This design was run with a modified .lib file in place of the original IHP SG13G2 PDK's. Gate delays, capacitances and power were changed (see the excerpt below), so these are not the results of the original IHP SG13G2. The PDK's .lef, .gds and wire RC files are unchanged.

===== config.mk =====
export PLATFORM = ihp-sg13g2
export DESIGN_NAME = acc_pass_ctrl_flat
export DESIGN_NICKNAME = d
export VERILOG_FILES = /design/src/rtl/acc_pkg.sv /design/src/rtl/acc_pass_ctrl_if.sv /design/src/rtl/acc_ctrl_delay.sv /design/src/rtl/acc_pass_ctrl.sv /design/src/flat_wrapper.sv
export SDC_FILE = /design/constraint.sdc
export NUM_CORES = 1
export LEC_CHECK = 0
export BUFFER_PORTS_ARGS = -buffer_cell sg13g2_buf_2
export CORE_ASPECT_RATIO = 0.6
export CORE_MARGIN = 22
export CORE_UTILIZATION = 62
export CTS_CLUSTER_DIAMETER = 80
export CTS_CLUSTER_SIZE = 7
export DETAILED_ROUTE_END_ITERATION = 8
export LIB_FILES = /design/modified/sg13g2_stdcell_typ_1p20V_25C.lib
export MAX_ROUTING_LAYER = Metal4
export PLACE_DENSITY = 0.86
export SKIP_CTS_REPAIR_TIMING = 1
export SYNTH_ARGS = -nofsm -noshare
export SYNTH_HDL_FRONTEND = slang
export SYNTH_SLANG_ARGS = --single-unit

===== constraint.sdc =====
create_clock -name clk -period 2.6 [get_ports clk]
set_input_delay 0.13 -clock clk [delete_from_list [all_inputs] [get_ports clk]]
set_output_delay 0.13 -clock clk [all_outputs]
set_load 0.01 [all_outputs]

===== src/rtl/acc_pkg.sv =====
// Shared types and defaults for the accumulator pass sequencer.
package acc_pkg;

  localparam int ACC_DEPTH    = 114 * 114;
  localparam int ACC_ADDR_BIT = 14;
  localparam int ACC_CH_BIT   = 10;
  localparam int ACC_LAT_DEF  = 2;

  // Sequencer states.
  typedef enum logic [1:0] {
    S_IDLE  = 2'd0,
    S_RUN   = 2'd1,
    S_DRAIN = 2'd2,
    S_DONE  = 2'd3
  } state_t;

  // A layer is legal when every pass fits the buffer and is long enough that a
  // pass c+1 read of an address always lands after the pass c write to it.
  function automatic logic cfg_ok(input int pix, input int ch, input int depth,
                                  input int acc_lat);
    return (pix >= 2) && (pix <= depth) && (pix >= acc_lat + 2) && (ch >= 1);
  endfunction

endpackage


===== src/rtl/acc_pass_ctrl_if.sv =====
// Control bus between the conv engine / layer controller and the pass sequencer.
//
// Handshake: a beat transfers in a cycle where in_valid and in_ready are both
// high at the rising clock edge; in_valid without in_ready is dropped, never
// held. in_ready comes from a register, so it never depends on in_valid in the
// same cycle. start, cfg_err and done are single-cycle pulses.
interface acc_pass_ctrl_if
  import acc_pkg::*;
#(
  parameter int ADDR_BIT = ACC_ADDR_BIT,
  parameter int CH_BIT   = ACC_CH_BIT
);
  logic                start;
  logic [ADDR_BIT:0]   cfg_pix;
  logic [CH_BIT-1:0]   cfg_ch;
  logic                in_valid;
  logic                in_zero;
  logic                in_ready;
  logic                read_en;
  logic [ADDR_BIT-1:0] read_addr;
  logic                write_en;
  logic [ADDR_BIT-1:0] write_addr;
  logic                prev_data_zero;
  logic                curr_data_zero;
  logic                out_valid;
  logic                out_last;
  logic                busy;
  logic                done;
  logic                cfg_err;
  state_t              dbg_state;

  modport master (
    output start, cfg_pix, cfg_ch, in_valid, in_zero,
    input  in_ready, read_en, read_addr, write_en, write_addr, prev_data_zero,
           curr_data_zero, out_valid, out_last, busy, done, cfg_err, dbg_state
  );

  modport slave (
    input  start, cfg_pix, cfg_ch, in_valid, in_zero,
    output in_ready, read_en, read_addr, write_en, write_addr, prev_data_zero,
           curr_data_zero, out_valid, out_last, busy, done, cfg_err, dbg_state
  );
endinterface


===== src/rtl/acc_ctrl_delay.sv =====
// Fixed-latency shift register that turns a read-stage beat into its write beat.
module acc_ctrl_delay #(
  parameter int ACC_LAT  = 2,
  parameter int ADDR_BIT = 14
) (
  input  logic                clk_i,
  input  logic                clr_i,
  input  logic                valid_i,
  input  logic [ADDR_BIT-1:0] addr_i,
  input  logic                final_i,
  input  logic                last_i,
  output logic                valid_o,
  output logic [ADDR_BIT-1:0] addr_o,
  output logic                final_o,
  output logic                last_o,
  output logic                pending_o
);

  logic [ACC_LAT-1:0]  valid_q;
  logic [ACC_LAT-1:0]  final_q;
  logic [ACC_LAT-1:0]  last_q;
  logic [ADDR_BIT-1:0] addr_q [ACC_LAT];

  // Shift every stage by one each cycle; clear drops all in-flight writes.
  always_ff @(posedge clk_i) begin
    if (clr_i) begin
      valid_q <= '0;
      final_q <= '0;
      last_q  <= '0;
      for (int i = 0; i < ACC_LAT; i++) addr_q[i] <= '0;
    end else begin
      valid_q[0] <= valid_i;
      final_q[0] <= final_i;
      last_q[0]  <= last_i;
      addr_q[0]  <= addr_i;
      for (int i = 1; i < ACC_LAT; i++) begin
        valid_q[i] <= valid_q[i-1];
        final_q[i] <= final_q[i-1];
        last_q[i]  <= last_q[i-1];
        addr_q[i]  <= addr_q[i-1];
      end
    end
  end

  assign valid_o   = valid_q[ACC_LAT-1];
  assign final_o   = final_q[ACC_LAT-1];
  assign last_o    = last_q[ACC_LAT-1];
  assign addr_o    = addr_q[ACC_LAT-1];
  assign pending_o = |valid_q;

endmodule


===== src/rtl/acc_pass_ctrl.sv =====
// Pass sequencer for the 8-lane partial-sum accumulator: turns conv-engine beats
// into read/write address streams over CH passes of PIX pixels each.
module acc_pass_ctrl
  import acc_pkg::*;
#(
  parameter int DEPTH    = ACC_DEPTH,
  parameter int ADDR_BIT = ACC_ADDR_BIT,
  parameter int CH_BIT   = ACC_CH_BIT,
  parameter int ACC_LAT  = ACC_LAT_DEF
) (
  input logic             clk,
  input logic             rst,
  acc_pass_ctrl_if.slave  bus
);

  state_t              state_q;
  logic [ADDR_BIT-1:0] pix_cnt_q, pix_last_q;
  logic [CH_BIT-1:0]   ch_cnt_q, ch_last_q;
  logic                in_ready_q, busy_q, done_q, cfg_err_q;
  logic                read_en_q, prev_zero_q, curr_zero_q, rd_final_q, rd_last_q;
  logic [ADDR_BIT-1:0] read_addr_q;

  logic                accept_d;
  logic                wr_valid, wr_final, wr_last, dly_pending;
  logic [ADDR_BIT-1:0] wr_addr;

  // Beat transfer; in_ready_q is only ever set while in RUN.
  always_comb begin
    accept_d = bus.in_valid & in_ready_q;
  end

  // Sequencer FSM plus the registered read stage of the pipeline.
  always_ff @(posedge clk) begin
    if (rst) begin
      state_q     <= S_IDLE;
      pix_cnt_q   <= '0;
      pix_last_q  <= '0;
      ch_cnt_q    <= '0;
      ch_last_q   <= '0;
      in_ready_q  <= 1'b0;
      busy_q      <= 1'b0;
      done_q      <= 1'b0;
      cfg_err_q   <= 1'b0;
      read_en_q   <= 1'b0;
      read_addr_q <= '0;
      prev_zero_q <= 1'b0;
      curr_zero_q <= 1'b0;
      rd_final_q  <= 1'b0;
      rd_last_q   <= 1'b0;
    end else begin
      done_q    <= 1'b0;
      cfg_err_q <= 1'b0;

      // Read stage: one cycle after the accepted beat.
      read_en_q <= accept_d;
      if (accept_d) begin
        read_addr_q <= pix_cnt_q;
        prev_zero_q <= (ch_cnt_q == '0);
        curr_zero_q <= bus.in_zero;
        rd_final_q  <= (ch_cnt_q == ch_last_q);
        rd_last_q   <= (ch_cnt_q == ch_last_q) && (pix_cnt_q == pix_last_q);
      end else begin
        prev_zero_q <= 1'b0;
        curr_zero_q <= 1'b0;
        rd_final_q  <= 1'b0;
        rd_last_q   <= 1'b0;
      end

      case (state_q)
        S_IDLE: begin
          if (bus.start) begin
            if (cfg_ok(int'(bus.cfg_pix), int'(bus.cfg_ch), DEPTH, ACC_LAT)) begin
              pix_last_q <= ADDR_BIT'(bus.cfg_pix - 1'b1);
              ch_last_q  <= bus.cfg_ch - 1'b1;
              pix_cnt_q  <= '0;
              ch_cnt_q   <= '0;
              in_ready_q <= 1'b1;
              busy_q     <= 1'b1;
              state_q    <= S_RUN;
            end else begin
              cfg_err_q <= 1'b1;
            end
          end
        end
        S_RUN: begin
          if (accept_d) begin
            if (pix_cnt_q == pix_last_q) begin
              pix_cnt_q <= '0;
              if (ch_cnt_q == ch_last_q) begin
                in_ready_q <= 1'b0;
                state_q    <= S_DRAIN;
              end else begin
                ch_cnt_q <= ch_cnt_q + 1'b1;
              end
            end else begin
              pix_cnt_q <= pix_cnt_q + 1'b1;
            end
          end
        end
        S_DRAIN: begin
          // Leave once the read stage and every delay stage are empty.
          if (!read_en_q && !dly_pending) begin
            busy_q  <= 1'b0;
            done_q  <= 1'b1;
            state_q <= S_DONE;
          end
        end
        S_DONE: begin
          state_q <= S_IDLE;
        end
        default: state_q <= S_IDLE;
      endcase
    end
  end

  acc_ctrl_delay #(
    .ACC_LAT  (ACC_LAT),
    .ADDR_BIT (ADDR_BIT)
  ) u_delay (
    .clk_i     (clk),
    .clr_i     (rst),
    .valid_i   (read_en_q),
    .addr_i    (read_addr_q),
    .final_i   (rd_final_q),
    .last_i    (rd_last_q),
    .valid_o   (wr_valid),
    .addr_o    (wr_addr),
    .final_o   (wr_final),
    .last_o    (wr_last),
    .pending_o (dly_pending)
  );

  assign bus.in_ready       = in_ready_q;
  assign bus.read_en        = read_en_q;
  assign bus.read_addr      = read_addr_q;
  assign bus.prev_data_zero = prev_zero_q;
  assign bus.curr_data_zero = curr_zero_q;
  assign bus.write_en       = wr_valid;
  assign bus.write_addr     = wr_addr;
  assign bus.out_valid      = wr_valid & wr_final;
  assign bus.out_last       = wr_valid & wr_last;
  assign bus.busy           = busy_q;
  assign bus.done           = done_q;
  assign bus.cfg_err        = cfg_err_q;
  assign bus.dbg_state      = state_q;

endmodule


===== src/flat_wrapper.sv =====
// flat-port wrapper written by rule: the top's interface ports become plain ports
module acc_pass_ctrl_flat import acc_pkg::*;
#(
  parameter int DEPTH    = ACC_DEPTH,
  parameter int ADDR_BIT = ACC_ADDR_BIT,
  parameter int CH_BIT   = ACC_CH_BIT,
  parameter int ACC_LAT  = ACC_LAT_DEF
)
  (clk, rst, bus_start, bus_cfg_pix, bus_cfg_ch, bus_in_valid, bus_in_zero, bus_in_ready, bus_read_en, bus_read_addr, bus_write_en, bus_write_addr, bus_prev_data_zero, bus_curr_data_zero, bus_out_valid, bus_out_last, bus_busy, bus_done, bus_cfg_err, bus_dbg_state);
  acc_pass_ctrl_if #(.ADDR_BIT(ADDR_BIT), .CH_BIT(CH_BIT)) bus_i ();
  input logic clk;
  input logic rst;
  input wire logic [$bits(bus_i.start)-1:0] bus_start;
  input wire logic [$bits(bus_i.cfg_pix)-1:0] bus_cfg_pix;
  input wire logic [$bits(bus_i.cfg_ch)-1:0] bus_cfg_ch;
  input wire logic [$bits(bus_i.in_valid)-1:0] bus_in_valid;
  input wire logic [$bits(bus_i.in_zero)-1:0] bus_in_zero;
  output wire logic [$bits(bus_i.in_ready)-1:0] bus_in_ready;
  output wire logic [$bits(bus_i.read_en)-1:0] bus_read_en;
  output wire logic [$bits(bus_i.read_addr)-1:0] bus_read_addr;
  output wire logic [$bits(bus_i.write_en)-1:0] bus_write_en;
  output wire logic [$bits(bus_i.write_addr)-1:0] bus_write_addr;
  output wire logic [$bits(bus_i.prev_data_zero)-1:0] bus_prev_data_zero;
  output wire logic [$bits(bus_i.curr_data_zero)-1:0] bus_curr_data_zero;
  output wire logic [$bits(bus_i.out_valid)-1:0] bus_out_valid;
  output wire logic [$bits(bus_i.out_last)-1:0] bus_out_last;
  output wire logic [$bits(bus_i.busy)-1:0] bus_busy;
  output wire logic [$bits(bus_i.done)-1:0] bus_done;
  output wire logic [$bits(bus_i.cfg_err)-1:0] bus_cfg_err;
  output wire logic [$bits(bus_i.dbg_state)-1:0] bus_dbg_state;
  assign bus_i.start = bus_start;
  assign bus_i.cfg_pix = bus_cfg_pix;
  assign bus_i.cfg_ch = bus_cfg_ch;
  assign bus_i.in_valid = bus_in_valid;
  assign bus_i.in_zero = bus_in_zero;
  assign bus_in_ready = bus_i.in_ready;
  assign bus_read_en = bus_i.read_en;
  assign bus_read_addr = bus_i.read_addr;
  assign bus_write_en = bus_i.write_en;
  assign bus_write_addr = bus_i.write_addr;
  assign bus_prev_data_zero = bus_i.prev_data_zero;
  assign bus_curr_data_zero = bus_i.curr_data_zero;
  assign bus_out_valid = bus_i.out_valid;
  assign bus_out_last = bus_i.out_last;
  assign bus_busy = bus_i.busy;
  assign bus_done = bus_i.done;
  assign bus_cfg_err = bus_i.cfg_err;
  assign bus_dbg_state = bus_i.dbg_state;
  acc_pass_ctrl #(.DEPTH(DEPTH), .ADDR_BIT(ADDR_BIT), .CH_BIT(CH_BIT), .ACC_LAT(ACC_LAT)) u_core (.clk(clk), .rst(rst), .bus(bus_i));
endmodule

===== ihp-sg13g2_excerpts/config.mk =====
# From ihp-sg13g2/config.mk (excerpt)
# The design's config.mk overrides what is set with ?=.
export DONT_USE_CELLS += \
sg13g2_lgcp_1 \
sg13g2_sighold \
sg13g2_slgcp_1 \
sg13g2_dfrbp_2
export MIN_ROUTING_LAYER    ?= Metal2
export MAX_ROUTING_LAYER    ?= Metal5

===== ihp-sg13g2_excerpts/tech.lef =====
# From ihp-sg13g2/lef/sg13g2_tech.lef (excerpt)
LAYER Metal1
  TYPE ROUTING ;
  DIRECTION HORIZONTAL ;
  PITCH 0.42 ;
  WIDTH 0.16 ;
END Metal1
LAYER Metal2
  TYPE ROUTING ;
  DIRECTION VERTICAL ;
  PITCH 0.48 ;
  WIDTH 0.20 ;
END Metal2
LAYER Metal3
  TYPE ROUTING ;
  DIRECTION HORIZONTAL ;
  PITCH 0.42 ;
  WIDTH 0.20 ;
END Metal3
LAYER Metal4
  TYPE ROUTING ;
  DIRECTION VERTICAL ;
  PITCH 0.48 ;
  WIDTH 0.20 ;
END Metal4
LAYER Metal5
  TYPE ROUTING ;
  DIRECTION HORIZONTAL ;
  PITCH 0.42 ;
  WIDTH 0.20 ;
END Metal5
# From ihp-sg13g2/lef/sg13g2_stdcell.lef (excerpt)
SITE CoreSite
  CLASS CORE ;
  SIZE 0.48 BY 3.78 ;
END CoreSite

===== ihp-sg13g2_excerpts/setRC.tcl =====
# From ihp-sg13g2/setRC.tcl (excerpt)
# Resistance in kohm and capacitance in pF, per um of wire. Final timing uses extracted values instead.
set_layer_rc -layer Metal2 -resistance 2.53519E-03 -capacitance 1.69121E-04
set_layer_rc -layer Metal3 -resistance 1.54329E-03 -capacitance 1.82832E-04
set_layer_rc -layer Metal4 -resistance 6.31424E-04 -capacitance 1.66454E-04
set_layer_rc -layer Metal5 -resistance 6.84051E-04 -capacitance 8.57431E-05
set_wire_rc -signal -resistance 2.07259E-03 -capacitance 1.73072E-04
set_wire_rc -clock -resistance 2.48603E-03 -capacitance 1.44812E-04

===== ihp-sg13g2_excerpts/modified/cells.lib =====
/* modified .lib: these are not the original PDK's values */
/* Excerpt of the modified library that the flow read. It holds, for a selection of cell families,
   the type with the most instances after synthesis of the first run. It also covers part of the
   worst setup path after layout of the first run. Delay tables are given for some arcs of that
   path, cut to the rows and columns near its slews and loads. Where several tables fit an arc's
   edges, the slowest sets its delay; tables that set no delay on this path are left out. Further
   tables are examples, with their first few index points only. Everything else is left out. */
/* /design/modified/sg13g2_stdcell_typ_1p20V_25C.lib (modified) */
library (sg13g2_stdcell_typ_1p20V_25C) {
  delay_model : table_lookup;
  capacitive_load_unit (1,pf);
  leakage_power_unit : "1pW";
  time_unit : "1ns";
  voltage_unit : "1V";
  nom_voltage : 1.2;
  power_lut_template (POWER_7x7ds1) {
    variable_1 : input_transition_time;
    variable_2 : total_output_net_capacitance;
  }
  lu_table_template (TIMING_DELAY_7x7ds1) {
    variable_1 : input_net_transition;
    variable_2 : total_output_net_capacitance;
  }
  power_lut_template (passive_POWER_7x1ds1) {
    variable_1 : input_transition_time;
  }
  cell (sg13g2_a21oi_1) {
    area : 9.072;
    cell_leakage_power : 52.6594;
    pin (Y) {
      direction : "output";
      function : "!((A1*A2)+B1)";
      timing () {
        related_pin : "B1";
        timing_sense : negative_unate;
        timing_type : combinational;
        when : "(A1 * !A2)";
        cell_rise (TIMING_DELAY_7x7ds1) {
          index_1 ("0.0186, 0.0966, 0.174, 0.3294");
          index_2 ("0.001, 0.0234");
          values ( \
            "0.0278786, 0.112066", \
            "0.0450287, 0.134265", \
            "0.0554796, 0.155435", \
            "0.0695778, 0.193242" \
          );
        }
      }
      internal_power () {
        related_pin : "B1";
        rise_power (POWER_7x7ds1) {
          index_1 ("0.0186, 0.0966, 0.174");
          index_2 ("0.001, 0.0234");
          values ( \
            "0.00187406, 0.00224798", \
            "0.00182439, 0.00204001", \
            "0.00195308, 0.00197604" \
          );
        }
      }
    }
    pin (A1) {
      direction : "input";
      capacitance : 0.00373726;
    }
    pin (A2) {
      direction : "input";
      capacitance : 0.00378137;
    }
    pin (B1) {
      direction : "input";
      capacitance : 0.00356908;
    }
  }
  cell (sg13g2_and2_1) {
    area : 9.072;
    cell_leakage_power : 66.0528;
    pin (X) {
      direction : "output";
      function : "(A*B)";
    }
    pin (A) {
      direction : "input";
      capacitance : 0.00322905;
    }
    pin (B) {
      direction : "input";
      capacitance : 0.00322087;
    }
  }
  cell (sg13g2_and3_1) {
    area : 12.7008;
    pin (X) {
      direction : "output";
      function : "(A*B*C)";
      timing () {
        related_pin : "A";
        timing_sense : positive_unate;
        timing_type : combinational;
        cell_rise (TIMING_DELAY_7x7ds1) {
          index_1 ("0.0966, 0.174");
          index_2 ("0.0234, 0.039, 0.0648");
          values ( \
            "0.158254, 0.193655, 0.251106", \
            "0.178002, 0.21342, 0.271045" \
          );
        }
      }
    }
    pin (A) {
      direction : "input";
      capacitance : 0.00322036;
    }
    pin (B) {
      direction : "input";
      capacitance : 0.0031933;
    }
    pin (C) {
      direction : "input";
      capacitance : 0.00320355;
    }
  }
  cell (sg13g2_buf_1) {
    area : 7.2576;
    cell_leakage_power : 67.2934;
    pin (X) {
      direction : "output";
      function : "A";
      timing () {
        related_pin : "A";
        timing_sense : positive_unate;
        timing_type : combinational;
        cell_rise (TIMING_DELAY_7x7ds1) {
          index_1 ("0.0186, 0.0966, 0.174");
          index_2 ("0.039, 0.0648");
          values ( \
            "0.16048, 0.233127", \
            "0.194804, 0.267337", \
            "0.216486, 0.289142" \
          );
        }
      }
    }
    pin (A) {
      direction : "input";
      capacitance : 0.00303294;
    }
  }
  cell (sg13g2_dfrbpq_1) {
    area : 48.9888;
    cell_leakage_power : 336.941;
    pin (Q) {
      direction : "output";
      function : "IQ";
      timing () {
        related_pin : "CLK";
        timing_sense : non_unate;
        timing_type : rising_edge;
        cell_rise (TIMING_DELAY_7x7ds1) {
          index_1 ("0.0186, 0.0966");
          index_2 ("0.001, 0.0234");
          values ( \
            "0.15006, 0.212694", \
            "0.186128, 0.249314" \
          );
        }
      }
    }
    pin (CLK) {
      direction : "input";
      capacitance : 0.00274198;
      internal_power () {
        rise_power (passive_POWER_7x1ds1) {
          index_1 ("0.0186, 0.0966");
          values ( \
            "0.00983165, 0.00948784" \
          );
        }
      }
    }
    pin (D) {
      direction : "input";
      capacitance : 0.00140542;
    }
    pin (RESET_B) {
      direction : "input";
      capacitance : 0.00503579;
    }
    ff (IQ,IQN) {
      clear : "RESET_B'";
      clocked_on : "CLK";
      next_state : "D";
    }
  }
  cell (sg13g2_dlygate4sd3_1) {
    area : 16.3296;
    pin (X) {
      direction : "output";
      function : "A";
      timing () {
        related_pin : "A";
        timing_sense : positive_unate;
        timing_type : combinational;
        cell_fall (TIMING_DELAY_7x7ds1) {
          index_1 ("0.0186, 0.0966");
          index_2 ("0.001, 0.0234");
          values ( \
            "0.362519, 0.441423", \
            "0.406096, 0.484975" \
          );
        }
      }
    }
    pin (A) {
      direction : "input";
      capacitance : 0.00201235;
    }
  }
  cell (sg13g2_inv_1) {
    area : 5.4432;
    cell_leakage_power : 59.853;
    pin (Y) {
      direction : "output";
      function : "!(A)";
      timing () {
        related_pin : "A";
        timing_sense : negative_unate;
        timing_type : combinational;
        cell_rise (TIMING_DELAY_7x7ds1) {
          index_1 ("0.0186, 0.0966");
          index_2 ("0.001, 0.0234");
          values ( \
            "0.0135727, 0.056032", \
            "0.02629, 0.0840701" \
          );
        }
      }
    }
    pin (A) {
      direction : "input";
      capacitance : 0.00324022;
    }
  }
  cell (sg13g2_mux2_1) {
    area : 18.144;
    cell_leakage_power : 137.95;
    pin (X) {
      direction : "output";
      function : "(!S*A0)+(S*A1)";
      timing () {
        related_pin : "A0";
        timing_sense : positive_unate;
        timing_type : combinational;
        cell_rise (TIMING_DELAY_7x7ds1) {
          index_1 ("0.0186, 0.0966, 0.174");
          index_2 ("0.001, 0.0234");
          values ( \
            "0.0723191, 0.136964", \
            "0.104828, 0.169777", \
            "0.12695, 0.192716" \
          );
        }
      }
    }
    pin (A0) {
      direction : "input";
      capacitance : 0.00333666;
    }
    pin (A1) {
      direction : "input";
      capacitance : 0.00346153;
    }
    pin (S) {
      direction : "input";
      capacitance : 0.00606037;
    }
  }
  cell (sg13g2_nand2_1) {
    area : 7.2576;
    cell_leakage_power : 60.9342;
    pin (Y) {
      direction : "output";
      function : "!(A*B)";
      timing () {
        related_pin : "A";
        timing_sense : negative_unate;
        timing_type : combinational;
        cell_rise (TIMING_DELAY_7x7ds1) {
          index_1 ("0.0186, 0.0966, 0.174");
          index_2 ("0.001, 0.0234");
          values ( \
            "0.0134036, 0.0512476", \
            "0.0257863, 0.0764127", \
            "0.0319658, 0.0963517" \
          );
        }
      }
    }
    pin (A) {
      direction : "input";
      capacitance : 0.00386715;
    }
    pin (B) {
      direction : "input";
      capacitance : 0.00399068;
    }
  }
  cell (sg13g2_nor2_1) {
    area : 7.2576;
    cell_leakage_power : 42.291;
    pin (Y) {
      direction : "output";
      function : "!(A+B)";
    }
    pin (A) {
      direction : "input";
      capacitance : 0.00310149;
    }
    pin (B) {
      direction : "input";
      capacitance : 0.00297744;
    }
  }
  cell (sg13g2_nor4_2) {
    area : 21.7728;
    pin (Y) {
      direction : "output";
      function : "!(A+B+C+D)";
      timing () {
        related_pin : "D";
        timing_sense : negative_unate;
        timing_type : combinational;
        cell_fall (TIMING_DELAY_7x7ds1) {
          index_1 ("0.0186, 0.0966, 0.174");
          index_2 ("0.001, 0.0468");
          values ( \
            "0.0172141, 0.0555847", \
            "0.0345151, 0.0897528", \
            "0.0435317, 0.11537" \
          );
        }
      }
    }
    pin (A) {
      direction : "input";
      capacitance : 0.00587406;
    }
    pin (B) {
      direction : "input";
      capacitance : 0.0058315;
    }
    pin (C) {
      direction : "input";
      capacitance : 0.0057855;
    }
    pin (D) {
      direction : "input";
      capacitance : 0.00564465;
    }
  }
  cell (sg13g2_o21ai_1) {
    area : 9.072;
    cell_leakage_power : 92.4472;
    pin (Y) {
      direction : "output";
      function : "!((A1+A2)*B1)";
      timing () {
        related_pin : "A2";
        timing_sense : negative_unate;
        timing_type : combinational;
        cell_fall (TIMING_DELAY_7x7ds1) {
          index_1 ("0.174, 0.3294");
          index_2 ("0.001, 0.0234");
          values ( \
            "0.0639806, 0.168004", \
            "0.0767565, 0.207578" \
          );
        }
      }
      internal_power () {
        related_pin : "B1";
        rise_power (POWER_7x7ds1) {
          index_1 ("0.0186, 0.0966, 0.174");
          index_2 ("0.001, 0.0234");
          values ( \
            "0.00117378, 0.00152972", \
            "0.00106748, 0.00136613", \
            "0.00117025, 0.00126587" \
          );
        }
      }
    }
    pin (A1) {
      direction : "input";
      capacitance : 0.00418072;
    }
    pin (A2) {
      direction : "input";
      capacitance : 0.00414234;
    }
    pin (B1) {
      direction : "input";
      capacitance : 0.00397994;
    }
  }
  cell (sg13g2_or2_1) {
    area : 9.072;
    cell_leakage_power : 104.554;
    pin (X) {
      direction : "output";
      function : "(A+B)";
      timing () {
        related_pin : "A";
        timing_sense : positive_unate;
        timing_type : combinational;
        cell_rise (TIMING_DELAY_7x7ds1) {
          index_1 ("0.0186, 0.0966, 0.174");
          index_2 ("0.001, 0.0234, 0.039");
          values ( \
            "0.042275, 0.0917557, 0.124331", \
            "0.0701478, 0.120021, 0.152636", \
            "0.0881227, 0.138648, 0.171232" \
          );
        }
      }
    }
    pin (A) {
      direction : "input";
      capacitance : 0.00283906;
    }
    pin (B) {
      direction : "input";
      capacitance : 0.00264169;
    }
  }
  cell (sg13g2_tiehi) {
    area : 7.2576;
    cell_leakage_power : 52.2595;
    pin (L_HI) {
      direction : "output";
      function : "1";
    }
  }
  cell (sg13g2_xnor2_1) {
    area : 14.5152;
    cell_leakage_power : 161.657;
    pin (Y) {
      direction : "output";
      function : "!(A^B)";
      timing () {
        related_pin : "A";
        timing_sense : non_unate;
        timing_type : combinational;
        cell_rise (TIMING_DELAY_7x7ds1) {
          index_1 ("0.0186, 0.0966, 0.174");
          index_2 ("0.001, 0.0234");
          values ( \
            "0.0364454, 0.124898", \
            "0.0548983, 0.146451", \
            "0.0663616, 0.165066" \
          );
        }
      }
    }
    pin (A) {
      direction : "input";
      capacitance : 0.0053407;
    }
    pin (B) {
      direction : "input";
      capacitance : 0.00483389;
    }
  }
}

The following results are with the modified .lib, not the original.
## Word-level counts from Yosys, hierarchy flattened

Memories as Yosys holds them, arrays and structs flattened.
Index checks and enable logic that the tools add are counted.

| storage, ports and cells | value |
|---|---|
| register bits | 79 |
| RAM bits | 28 |
| output and inout port bits | 40 |
| word-level logic and storage cells | 102 |
| memories | 1 |

Memories:

| memory | words | width | read ports | clocked after Yosys merged registers in | wr ports | RTL line | text |
|---|---|---|---|---|---|---|---|
| u_core.u_delay.addr_q | 2 | 14 | 2 | 0 | 2 | acc_ctrl_delay.sv:22 | `logic [ADDR_BIT-1:0] addr_q [ACC_LAT];` |

| cells by class | value |
|---|---|
| add/subtract/negate cells | 4 |
| $lt $le $gt $ge | 4 |
| eq/ne operators | 12 |
| muxes and demuxes | 33 |
| bitwise operators | 9 |
| reduce and logical (&&, ||, !) cells | 21 |

Operators by type and width:

| operator | number |
|---|---|
| $mux 14 | 6 |
| $mux 10 | 5 |
| $pmux 14 s2 | 1 |
| $pmux 10 s2 | 1 |
| $reduce_and 6->1 | 3 |
| $ge 15x2->1 const B | 1 |
| $ge 15x3->1 const B | 1 |
| $le 15x14->1 const B | 1 |
| $add 14x1->14 const B | 1 |
| $eq 14x14->1 | 1 |
| $sub 14x1->14 const B | 1 |
| $mux 2 | 6 |
| $mux 1 | 11 |
| $add 10x1->10 const B | 1 |
| $eq 10x10->1 | 1 |
| $ge 10x1->1 const B | 1 |
| $logic_not 10->1 | 1 |
| $ne 2x1->1 const B | 5 |
| $sub 10x1->10 const B | 1 |
| $pmux 2 s4 | 1 |
| $reduce_and 4->1 | 2 |
| $reduce_or 2->1 | 3 |
| $logic_and 1x1->1 | 5 |
| $eq 2x2->1 const B | 2 |
| 11 further kinds | 21 |

## Longest topological paths before layout

Gate-level depths: netlist of the first run.

| logic depth | value |
|---|---|
| word-level depth | 7 |
| mapped depth | 9 |
| gate-level depth less buffers | 6 |

## Hierarchy

A second synthesis of the first run with hierarchy kept.

| unflattened totals | value |
|---|---|
| cells, all modules | 552 |
| area total of the unflattened synthesis | 9788.6 sq um |

Modules (own cells, without submodules):

| module | times used | cells each | area an instance (sq um) |
|---|---|---|---|
| acc_pass_ctrl | 1 | 465 | 7517.0 |
| acc_ctrl_delay | 1 | 87 | 2271.6 |

## Worst setup path after synthesis of the first run

OpenSTA, ideal clock, no wires.

| path | value |
|---|---|
| path type | register -> register |
| start point | register u_core.state_q[1], in the netlist u_core.bus.dbg_state[1] |
| end point | register u_core.pix_cnt_q[12] |
| library setup time | 116 ps |
| arrival time | 940 ps |
| data required time | 2484 ps |
| setup slack | 1544 ps |
| stages on the path, launching flop included | 9 |
| buffers on the path | 2 |
| period minus slack after synthesis | 1056 ps |
| cells stage by stage | dfrbpq_1 > nand2b_1 > or2_1 > buf_1 > nor4_1 > a22oi_1 > buf_4 > nor3_1 > mux2_1 |

| on the way | value |
|---|---|
| word-level cells in the longest chain between the ends | 3 |
| elaborated cells between the ends (all ways) | 8 |

RTL lines:

| element | RTL line | text |
|---|---|---|
| start, declared | acc_pass_ctrl.sv:16 | `state_t state_q;` |
| start signal, assigned | acc_pass_ctrl.sv:35 | `state_q <= S_IDLE;` |
| start signal, assigned | acc_pass_ctrl.sv:79 | `state_q <= S_RUN;` |
| start signal, assigned | acc_pass_ctrl.sv:91 | `state_q <= S_DRAIN;` |
| $eq 2x1->1 or $logic_not 2->1 (tied branches) | acc_pass_ctrl.sv:69 | `case (state_q)` |
| $ne 2x1->1 (no source line), or another cell as far along | - |  |
| $reduce_and 4->1 (no source line) | - |  |
| end signal, assigned | acc_pass_ctrl.sv:96 | `pix_cnt_q <= pix_cnt_q + 1'b1;` |
| end, declared | acc_pass_ctrl.sv:17 | `logic [ADDR_BIT-1:0] pix_cnt_q, pix_last_q;` |

Parallel ways exist; a longest one is shown, timed or not.
A chain may end at the register's enable or synchronous reset.

## Worst setup path in the final report of the first run

| path | value |
|---|---|
| start point | input bus_cfg_ch[0] |
| end point | register u_core.pix_cnt_q[10] |

| on the way | value |
|---|---|
| word-level cells in the longest chain between the ends | 4 |

RTL lines:

| element | RTL line | text |
|---|---|---|
| start, declared | flat_wrapper.sv:15 | `input wire logic [$bits(bus_i.cfg_ch)-1:0] bus_cfg_ch;` |
| $ge 10x1->1 | acc_pkg.sv:21 | `return (pix >= 2) && (pix <= depth) && (pix >= acc_lat + 2) && (ch >= 1);` |
| $logic_and 1x1->1 | acc_pkg.sv:21 |  |
| $ne 2x1->1 (no source line) | - |  |
| $reduce_and 4->1 (no source line) | - |  |

Every way passes these cells.

## The excerpt's cells in the synthesized netlist of the first run

Cells by type:

| library cell | number | area (sq um) |
|---|---|---|
| dfrbpq_1 | 107 | 5241.8 |
| a21oi_1 | 55 | 499.0 |
| nor2_1 | 52 | 377.4 |
| nand2_1 | 51 | 370.1 |
| o21ai_1 | 43 | 390.1 |
| buf_1 | 31 | 225.0 |
| inv_1 | 24 | 130.6 |
| xnor2_1 | 18 | 261.3 |
| and2_1 | 16 | 145.2 |
| or2_1 | 5 | 45.4 |
| and3_1 | 4 | 50.8 |
| nor4_2 | 3 | 65.3 |
| mux2_1 | 2 | 36.3 |
| tiehi | 1 | 7.3 |
| types not in the excerpt (21) | 173 | 1859.7 |
| total | 585 | 9705.2 |

## Slew, load and delay along the final worst setup path of the first run

Loads are pin plus wire capacitance. Wire resistance can move a delay away from a plain table lookup.

| launch | value |
|---|---|
| path type | input -> register |
| arrival at the input port | 0.1300 ns |

Arc by arc:

| library cell | arc | transitions | wire delay to the input (ns) | input transition (ns) | fanout | load (pF) | arc delay (ns) | output arrival (ns) |
|---|---|---|---|---|---|---|---|---|
| dlygate4sd3_1 | A to X | fall to fall | 0.0000 | 0.0001 | 1 | 0.0041 | 0.3631 | 0.4932 |
| buf_2 | A to X | fall to fall | 0.0000 | 0.0404 | 5 | 0.0276 | 0.1079 | 0.6011 |
| nor4_2 | A to Y | fall to rise | 0.0002 | 0.0548 | 5 | 0.0224 | 0.1837 | 0.7850 |
| and3_1 | A to X | rise to rise | 0.0002 | 0.1739 | 4 | 0.0270 | 0.1859 | 0.9712 |
| nor4_2 | D to Y | rise to fall | 0.0007 | 0.0977 | 4 | 0.0202 | 0.0578 | 1.0296 |
| a21oi_2 | A1 to Y | fall to rise | 0.0002 | 0.0594 | 5 | 0.0212 | 0.0738 | 1.1036 |
| buf_1 | A to X | rise to rise | 0.0003 | 0.0706 | 8 | 0.0415 | 0.1898 | 1.2936 |
| o21ai_1 | A2 to Y | rise to fall | 0.0008 | 0.1757 | 4 | 0.0177 | 0.1418 | 1.4362 |
| buf_1 | A to X | fall to fall | 0.0001 | 0.1161 | 7 | 0.0380 | 0.1819 | 1.6182 |
| a21oi_1 | B1 to Y | fall to rise | 0.0003 | 0.1245 | 1 | 0.0054 | 0.0672 | 1.6858 |

| at the end point | value |
|---|---|
| arrival time | 1.6858 ns |
| data required time | 2.8280 ns |
| setup slack | 1.1421 ns |

The following results are with the modified .lib, not the original.
==> out/summary.txt, run 1 <==
status: finished, violations left
failing checks: fanout limit
Final setup viols: 0
Post-synth top flop: dfrbpq_1
max-cap violations: 0
Wirelength per Cell: 22.9 um
number of port buffers: 69
Netlist cell types: 35
gpl congestion: 0.683
TritonCTS Buffers: 17
Clk Latency, worst-skew pair: 0.35 ns
router iterations before antenna repair: 4
top post-synthesis cells by count: dfrbpq_1 (107), a21oi_1 (55), nor2_1 (52)
clk sink count: 107
Highest Signal Layer: Metal4
Synth Warn #: 1
worst-case clock buffer depth: 2
CTS tree: done
dpl hpwl: 14.2 mm
Worst-path clk slew: 0.03 ns
crit-path max FO: 8
CP Data Required Time: 2.83 ns
gr usage total: 11.6%
Hold Vio Cnt, Final: 0
largest cells by area after synthesis: dfrbpq_1 (54%), a21oi_1 (5.1%), o21ai_1 (4.0%)
Psw: 0.000692 W
Slew @ Worst Pin: 0.425 ns
WS Path Type: primary input to register
Crit. End Element: register
crit path cell chain: dlygate4sd3_1 -> buf_2 -> nor4_2 -> and3_1 -> nor4_2 -> a21oi_2 -> buf_1 -> o21ai_1 -> buf_1 -> a21oi_1
FF+latch count, synth: 107
P_int: 0.00282 W
core area: 0.0152 mm^2
Gate power share: 7.0%
global-route wire length before repair: 27.9 mm
fin crit share: 56.1%
DRC: 0
initial drt markers: 303
Inserted Diodes: 0
slowest cell delay on critical path: 0.36 ns
pwr/cell area: 296 mW/mm^2
top-count cell post-synth: dfrbpq_1
Pins Over Slew Limit: 0
Seq/Total Area, Yosys: 54.0%
DIE WIDTH: 206 um
die footprint: 0.0290 mm^2
Slew headroom: 83.1%
wire length on Metal3: 8.58 mm
post-route setup TNS: 0 ns
f_max: 686 MHz
Leakage: 222 nW
initial antenna violation count: 0
Setup Skew: 0.00962 ns
largest net degree at the start of global routing: 17
sw frac: 19.7%
Final Util: 77.8%
Slowest cell on crit path: dlygate4sd3_1
Pwr Total: 0.00352 W
Via-to-Cell Ratio: 5.69
max-fanout violation count: 1
critical path launch point type: primary input
row cnt: 25
share of layout cells above drive strength 1: 12.1%
vias in the first global route: 4366
Hold Path Class: primary input to register
Avg Cell Area, Syn: 16.6 um^2
Post-DRT Antenna Nets: 0
RSZ-0062 raised after global routing: false
die height: 141 um
filler cell count in the final layout: 622
Clk pwr share: 34.4%
I/O pins: 70
VDD IR-drop max: 9.24 mV
Clock Tree Root: buf_8
GRT Residual Overflow: 0
area growth from synthesis to layout: 22.2%
Synth top area share: 54.0%
via count: 4440
initial core utilization: 63.7%
post-detailed-routing wire length: 17.8 mm
cell taking the most area after synthesis: dfrbpq_1
Metal4 WL post-DR: 629 um
Tmin final: 1.46 ns
nets@finish: 807
cell count after synthesis: 585
DRT Metal2 WL: 8.64 mm
# Taps: 0
synthesized area: 0.00971 mm^2
part of the power in registers: 58.6%
H-tree depth: 4
critical path arrival: 1.69 ns
-- layer usage --
metal,vias to the layer above,track usage (%)
Metal4,0,0.0936
Metal1,2327,-
Metal2,1980,19.6
Metal3,133,14.3
Metal5,-,-
-- sequential cells by signal, indices dropped and copies added (netlist names) --
signal,cells
u_core.ch_cnt_q,10
u_core.u_delay.addr_q,28
u_core.bus.dbg_state,2
u_core.pix_last_q,14
u_core.ch_last_q,10
u_core.bus.prev_data_zero,1
u_core.bus.done,1
u_core.bus.read_addr,14
u_core.u_delay.valid_q,2
u_core.rd_last_q,1
u_core.rd_final_q,1
u_core.bus.in_ready,1
u_core.bus.curr_data_zero,1
u_core.u_delay.last_q,2
u_core.bus.busy,1
u_core.bus.read_en,1
u_core.pix_cnt_q,14
u_core.u_delay.final_q,2
u_core.bus.cfg_err,1
-- power groups by stage --
stage,Combinational [W],Clock [W],Sequential [W]
6_report,0.000247,0.00121,0.00206
5_1_grt,0.000273,0.00129,0.00206
4_1_cts,0.000235,0.00123,0.00206
3_5_place_dp,0.000234,0,0.00208
3_3_place_gp,0.000224,0,0.00208
2_1_floorplan,0.000164,0,0.00208
-- kinds of logic after synthesis --
family	Yosys count	synth area share, %
xor gates and xnor gates	33	4.94
other	1	0.0748
muxes	2	0.374
AOI/OAI and AO/OA	105	10.1
DFF	107	54.0
and+or+nand+nor	265	24.8
buffers and inverters	72	5.78
-- worst paths after layout --
check	start	slack (ns)	cells after the start	end
setup / recovery	bus_cfg_ch[0]	1.14	10	u_core.pix_cnt_q[10]$_SDFFE_PP0P_
hold / removal	bus_cfg_pix[11]	0.01	4	u_core.pix_last_q[11]$_SDFFE_PP0P_
setup reg to reg	u_core.pix_cnt_q[2]$_SDFFE_PP0P_	1.23	8	u_core.ch_cnt_q[7]$_SDFFE_PP0P_
hold reg to reg	u_core.u_delay.addr_q[0][6]$_SDFF_PP0_	0.23	1	u_core.u_delay.addr_q[0][20]$_SDFF_PP0_
-- layout by cell type, fill, tap and decap left out, types with 2 or more instances in the layout --
master         netlist  final
nor4_2               3      3
nand3_1              7      7
a21o_1               3      3
dlygate4sd3_1        0      8
buf_16               0     16
nor2_1              52     52
nand4_1             18     18
or4_1                3      3
nand3b_1             5      5
tiehi                1    107
nor3_1              32     32
a22oi_1              2      2
and2_1              16     16
nand2_1             51     51
nor2b_1             37     37
mux2_1               2      2
inv_1               24     24
and4_1               3      3
o21ai_1             43     43
nand2b_1            12     12
dfrbpq_1           107    107
buf_2               11     69
nor4_1              10     10
buf_1               31     43
xnor2_1             18     18
a21oi_1             55     55
xor2_1              15     15
and3_1               4      4
or3_1                3      3
or3_2                2      2
or2_1                5      5
-- critical path, delay by kind of cell --
family                 cells  cell delay [ns]
buffers and inverters      4             0.84
AND/OR/NAND/NOR            3             0.43
AO/OA/AOI/OAI              3             0.28
-- layout make-up --
class                      instances  area [um^2]  share of cell area, %
multi-input combinational        405         3900                   32.8
clock buffer                      22          786                   6.62
inverter                          24          131                   1.10
tie                              107          777                   6.55
timing repair buffer             115         1030                   8.70
sequential                       107         5240                   44.2
-- metrics by stage --
step	instance area (um^2)	setup WS, ns	hold WS, ns	cells
2_1_floorplan	10500	1.54	0.204	691
3_3_place_gp	10900	1.25	0.222	750
3_5_place_dp	10900	1.16	0.223	750
4_1_cts	11700	1.25	-0.0980	772
5_1_grt	11900	1.09	0.00266	780
6_report	11900	1.14	0.0112	780
Power figures use the tool's default switching activity.
==> run 2: changes to the inputs <==
- ABC_AREA: unset -> 1
- CORE_UTILIZATION: 62 -> 52
- PLACE_DENSITY: 0.86 -> 0.76
- clock period: 2.6 -> 1.2 ns (I/O delays scaled with it)
The following results are with the modified .lib, not the original.
==> run 2 against run 1 <==
The flow finishes with violations (hold timing, fanout limit). Critical path type unchanged. Flip-flop and latch count stayed put. Highest routed layer unchanged. Final cell count is 10% higher. Setup slack worse by 1.1 ns. Largest power group unchanged. Die area is 15% higher. Wire length is 9.5% higher. Largest cell class unchanged. Sequential power is 120% higher. Register-to-register slack worse by 1.2 ns. Combinational power grew to 3.2 times the previous value.
==> out/summary.txt, run 2 <==
Hold Path End: u_core.pix_last_q[4]$_SDFFE_PP0P_
f_max: 867 MHz
fin crit share: 96.1%
r2r endpoint: u_core.ch_cnt_q[5]$_SDFFE_PP0P_
CP Data Required Time: 1.43 ns (-1.40 ns)
initial antenna violation count: 0 (unchanged)
Avg Cell Area, Syn: 15.5 um^2 (-6.3%)
max-cap violations: 0 (unchanged)
placed inst area: 0.0111 mm^2 (+1.8%)
row cnt: 27 (+8.0%)
part of the power in registers: 57.0% (-1.6 points)
hold path start: bus_cfg_pix[4]
FF+latch count, synth: 107 (unchanged)
WHS: -0.0131 ns (-0.0242 ns)
Metal4 WL post-DR: 740 um (+18%)
synthesized area: 0.00979 mm^2 (+0.86%)
failing checks: hold timing, fanout limit
vias in the first global route: 4656 (+6.6%)
largest net degree at the start of global routing: 17 (unchanged)
Largest register FFs: 28 (unchanged)
core area: 0.0180 mm^2 (+18%)
critical path arrival: 1.38 ns (-0.31 ns)
Multi-input gate area: 0.00361 mm^2 (-7.2%)
crit-path max FO: 8 (unchanged)
Leakage: 345 nW (+55%)
worst r2r path cells: 10 (+2)
Hold Path Class: primary input to register
cell taking the most area after synthesis: dfrbpq_1
Worst-path clk slew: 0.03 ns (about the same)
Slew @ Worst Pin: 0.222 ns (-0.203 ns)
wire length on Metal3: 8.30 mm (-3.2%)
# Taps: 0 (unchanged)
P_int: 0.00629 W (+120%)
DIE WIDTH: 221 um (+7.6%)
top post-synthesis cells by count: dfrbpq_1 (107), inv_1 (95), nand2_1 (94)
Tmin final: 1.15 ns
highest-count cells in the layout ignoring fill and taps: tiehi (107), dfrbpq_1 (104), inv_1 (95)
TritonCTS Buffers: 17 (unchanged)
max-fanout violation count: 1 (unchanged)
commonest non-fill, non-tap cell in the layout: tiehi
gpl congestion: 0.646 (-5.4%)
clk sink count: 107 (unchanged)
largest cells by area after synthesis: dfrbpq_1 (54%), nand2_1 (7.0%), nand3_1 (5.4%)
Clock Tree Root: buf_8
Final Util: 68.7% (-9.1 points)
Gate power share: 10.0% (+3.0 points)
hold-critical path depth: 5 (+1)
Wirelength per Cell: 22.8 um (-0.45%)
Via-to-Cell Ratio: 5.33 (-6.4%)
Hold Vio Cnt, Final: 2 (+2)
Seq/Total Area, Yosys: 53.6% (-0.46 points)
register area: 0.00525 mm^2 (+0.10%)
via count: 4572 (+3.0%)
I/O pins: 70 (unchanged)
router iterations before antenna repair: 4 (unchanged)
Clk pwr share: 33.0% (-1.4 points)
filler cell count in the final layout: 870 (+40%)
RR Startpoint: u_core.bus.dbg_state[1]$_SDFFE_PP0P_
sw frac: 21.1% (+1.4 points)
DRT Metal2 WL: 10.5 mm (+21%)
Post-DRT Antenna Nets: 0 (unchanged)
WS Path Type: primary input to register
Setup WS post-layout: 0.0468 ns (-1.10 ns)
pre-CTS setup slack: -0.00276 ns (-1.17 ns)
initial drt markers: 282 (-6.9%)
Setup Skew: 0.00863 ns (-0.000983 ns)
area growth from synthesis to layout: 26.5%
finished layout cell area: 0.0124 mm^2 (+4.4%)
Pins Over Slew Limit: 0 (unchanged)
CTS tree: done
Netlist cell types: 27 (-23%)
GRT Residual Overflow: 0 (unchanged)
Psw: 0.00168 W (+140%)
Crit. End Element: register
Final setup viols: 0 (unchanged)
pwr/cell area: 643 mW/mm^2 (+120%)
share of layout cells above drive strength 1: 12.8% (+0.77 points)
H-tree depth: 4 (unchanged)
gr usage total: 10.9% (-0.72 points)
die footprint: 0.0332 mm^2 (+15%)
initial core utilization: 54.3% (-9.4 points)
Worst setup startpoint: bus_cfg_pix[2]
post-detailed-routing wire length: 19.5 mm (+9.5%)
Top reg by flops: u_core.u_delay.addr_q
die height: 150 um (+6.6%)
VDD IR-drop max: 19.8 mV (+110%)
dpl hpwl: 15.0 mm (+5.7%)
top-count cell post-synth: dfrbpq_1
Post-synth top flop: dfrbpq_1
worst-case clock buffer depth: 2 (unchanged)
Synth top area share: 53.6% (-0.46 points)
global-route wire length before repair: 29.8 mm (+6.8%)
status: finished, violations left
R2R Setup Slk: 0.08 ns (-1.15 ns)
nets@finish: 885 (+9.7%)
DRC: 0 (unchanged)
cell count after synthesis: 630 (+7.7%)
Inserted Diodes: 0 (unchanged)
number of port buffers: 69 (unchanged)
Clk Latency, worst-skew pair: 0.35 ns (about the same)
Synth Warn #: 1 (unchanged)
Slew headroom: 91.1% (+8.1 points)
critical path launch point type: primary input
run 2: worst max-delay path by stage:
stage          slack [ns]                                end
5_1_grt             -0.02   u_core.ch_last_q[9]$_SDFFE_PP0P_
4_1_cts              0.03   u_core.ch_last_q[0]$_SDFFE_PP0P_
3_3_place_gp         0.04  u_core.pix_last_q[0]$_SDFFE_PP0P_
6_report             0.05    u_core.ch_cnt_q[5]$_SDFFE_PP0P_
3_5_place_dp       -0.003   u_core.ch_last_q[0]$_SDFFE_PP0P_
2_1_floorplan        0.22    u_core.ch_cnt_q[6]$_SDFFE_PP0P_
run 2: worst max-delay path, cell delays in order:
cell and delay [ns]:
buf_2 0.07, dlygate4sd3_1 0.38, nand2_1 0.04, nand2_1 0.03, nand2_1 0.02, nand2_1 0.03, nand2_1 0.02, nand2_1 0.03
a21oi_1 0.09, nand3_1 0.16, buf_1 0.13, nand2_2 0.07, nand2_2 0.05, buf_4 0.11, nand2_1 0.02, nor2b_1 0.07
run 2: layout make-up:
class                      count  share of cell area (%)
clock buffer                  22                    6.34
inverter                      95                    4.18
multi-input combinational    390                    29.2
sequential                   107                    42.4
tie                          107                    6.27
timing repair buffer         137                    11.7
run 2: power groups by stage:
stage	Combinational (W)	Clock [W]	Sequential [W]
after floorplan	0.000521	0	0.00457
after global placement	0.000695	0	0.00458
after detailed placement	0.000723	0	0.00458
after CTS	0.000728	0.00268	0.00454
after global routing	0.000882	0.00282	0.00455
final	0.000793	0.00263	0.00454
run 2: per-stage QoR:
step           hold WS, ns   TNS, ns  cells  total power (W)
3_3_place_gp         0.197         0    808          0.00528
5_1_grt            -0.0161   -0.0958    858          0.00825
4_1_cts             -0.175         0    830          0.00795
6_report           -0.0131         0    858          0.00797
2_1_floorplan        0.133         0    736          0.00509
3_5_place_dp         0.197  -0.00276    808          0.00531
run 2: cell families after synthesis:
family,count (synthesis),share of synthesized area [%]
and+or+nand+nor,250,21.5
DFF,107,53.6
buffers and inverters,132,9.49
xor gates and xnor gates,37,5.49
other,1,0.0741
AOI/OAI and AO/OA,103,9.93
run 2: routing by layer:
metal | part of all wire [%] | global-route usage, % | up-vias
Metal1 | - | - | 2432
Metal3 | 42 | 12.2 | 134
Metal4 | 3.8 | 0.0688 | 0
Metal2 | 54 | 20.0 | 2006
Metal5 | 0 | - | -
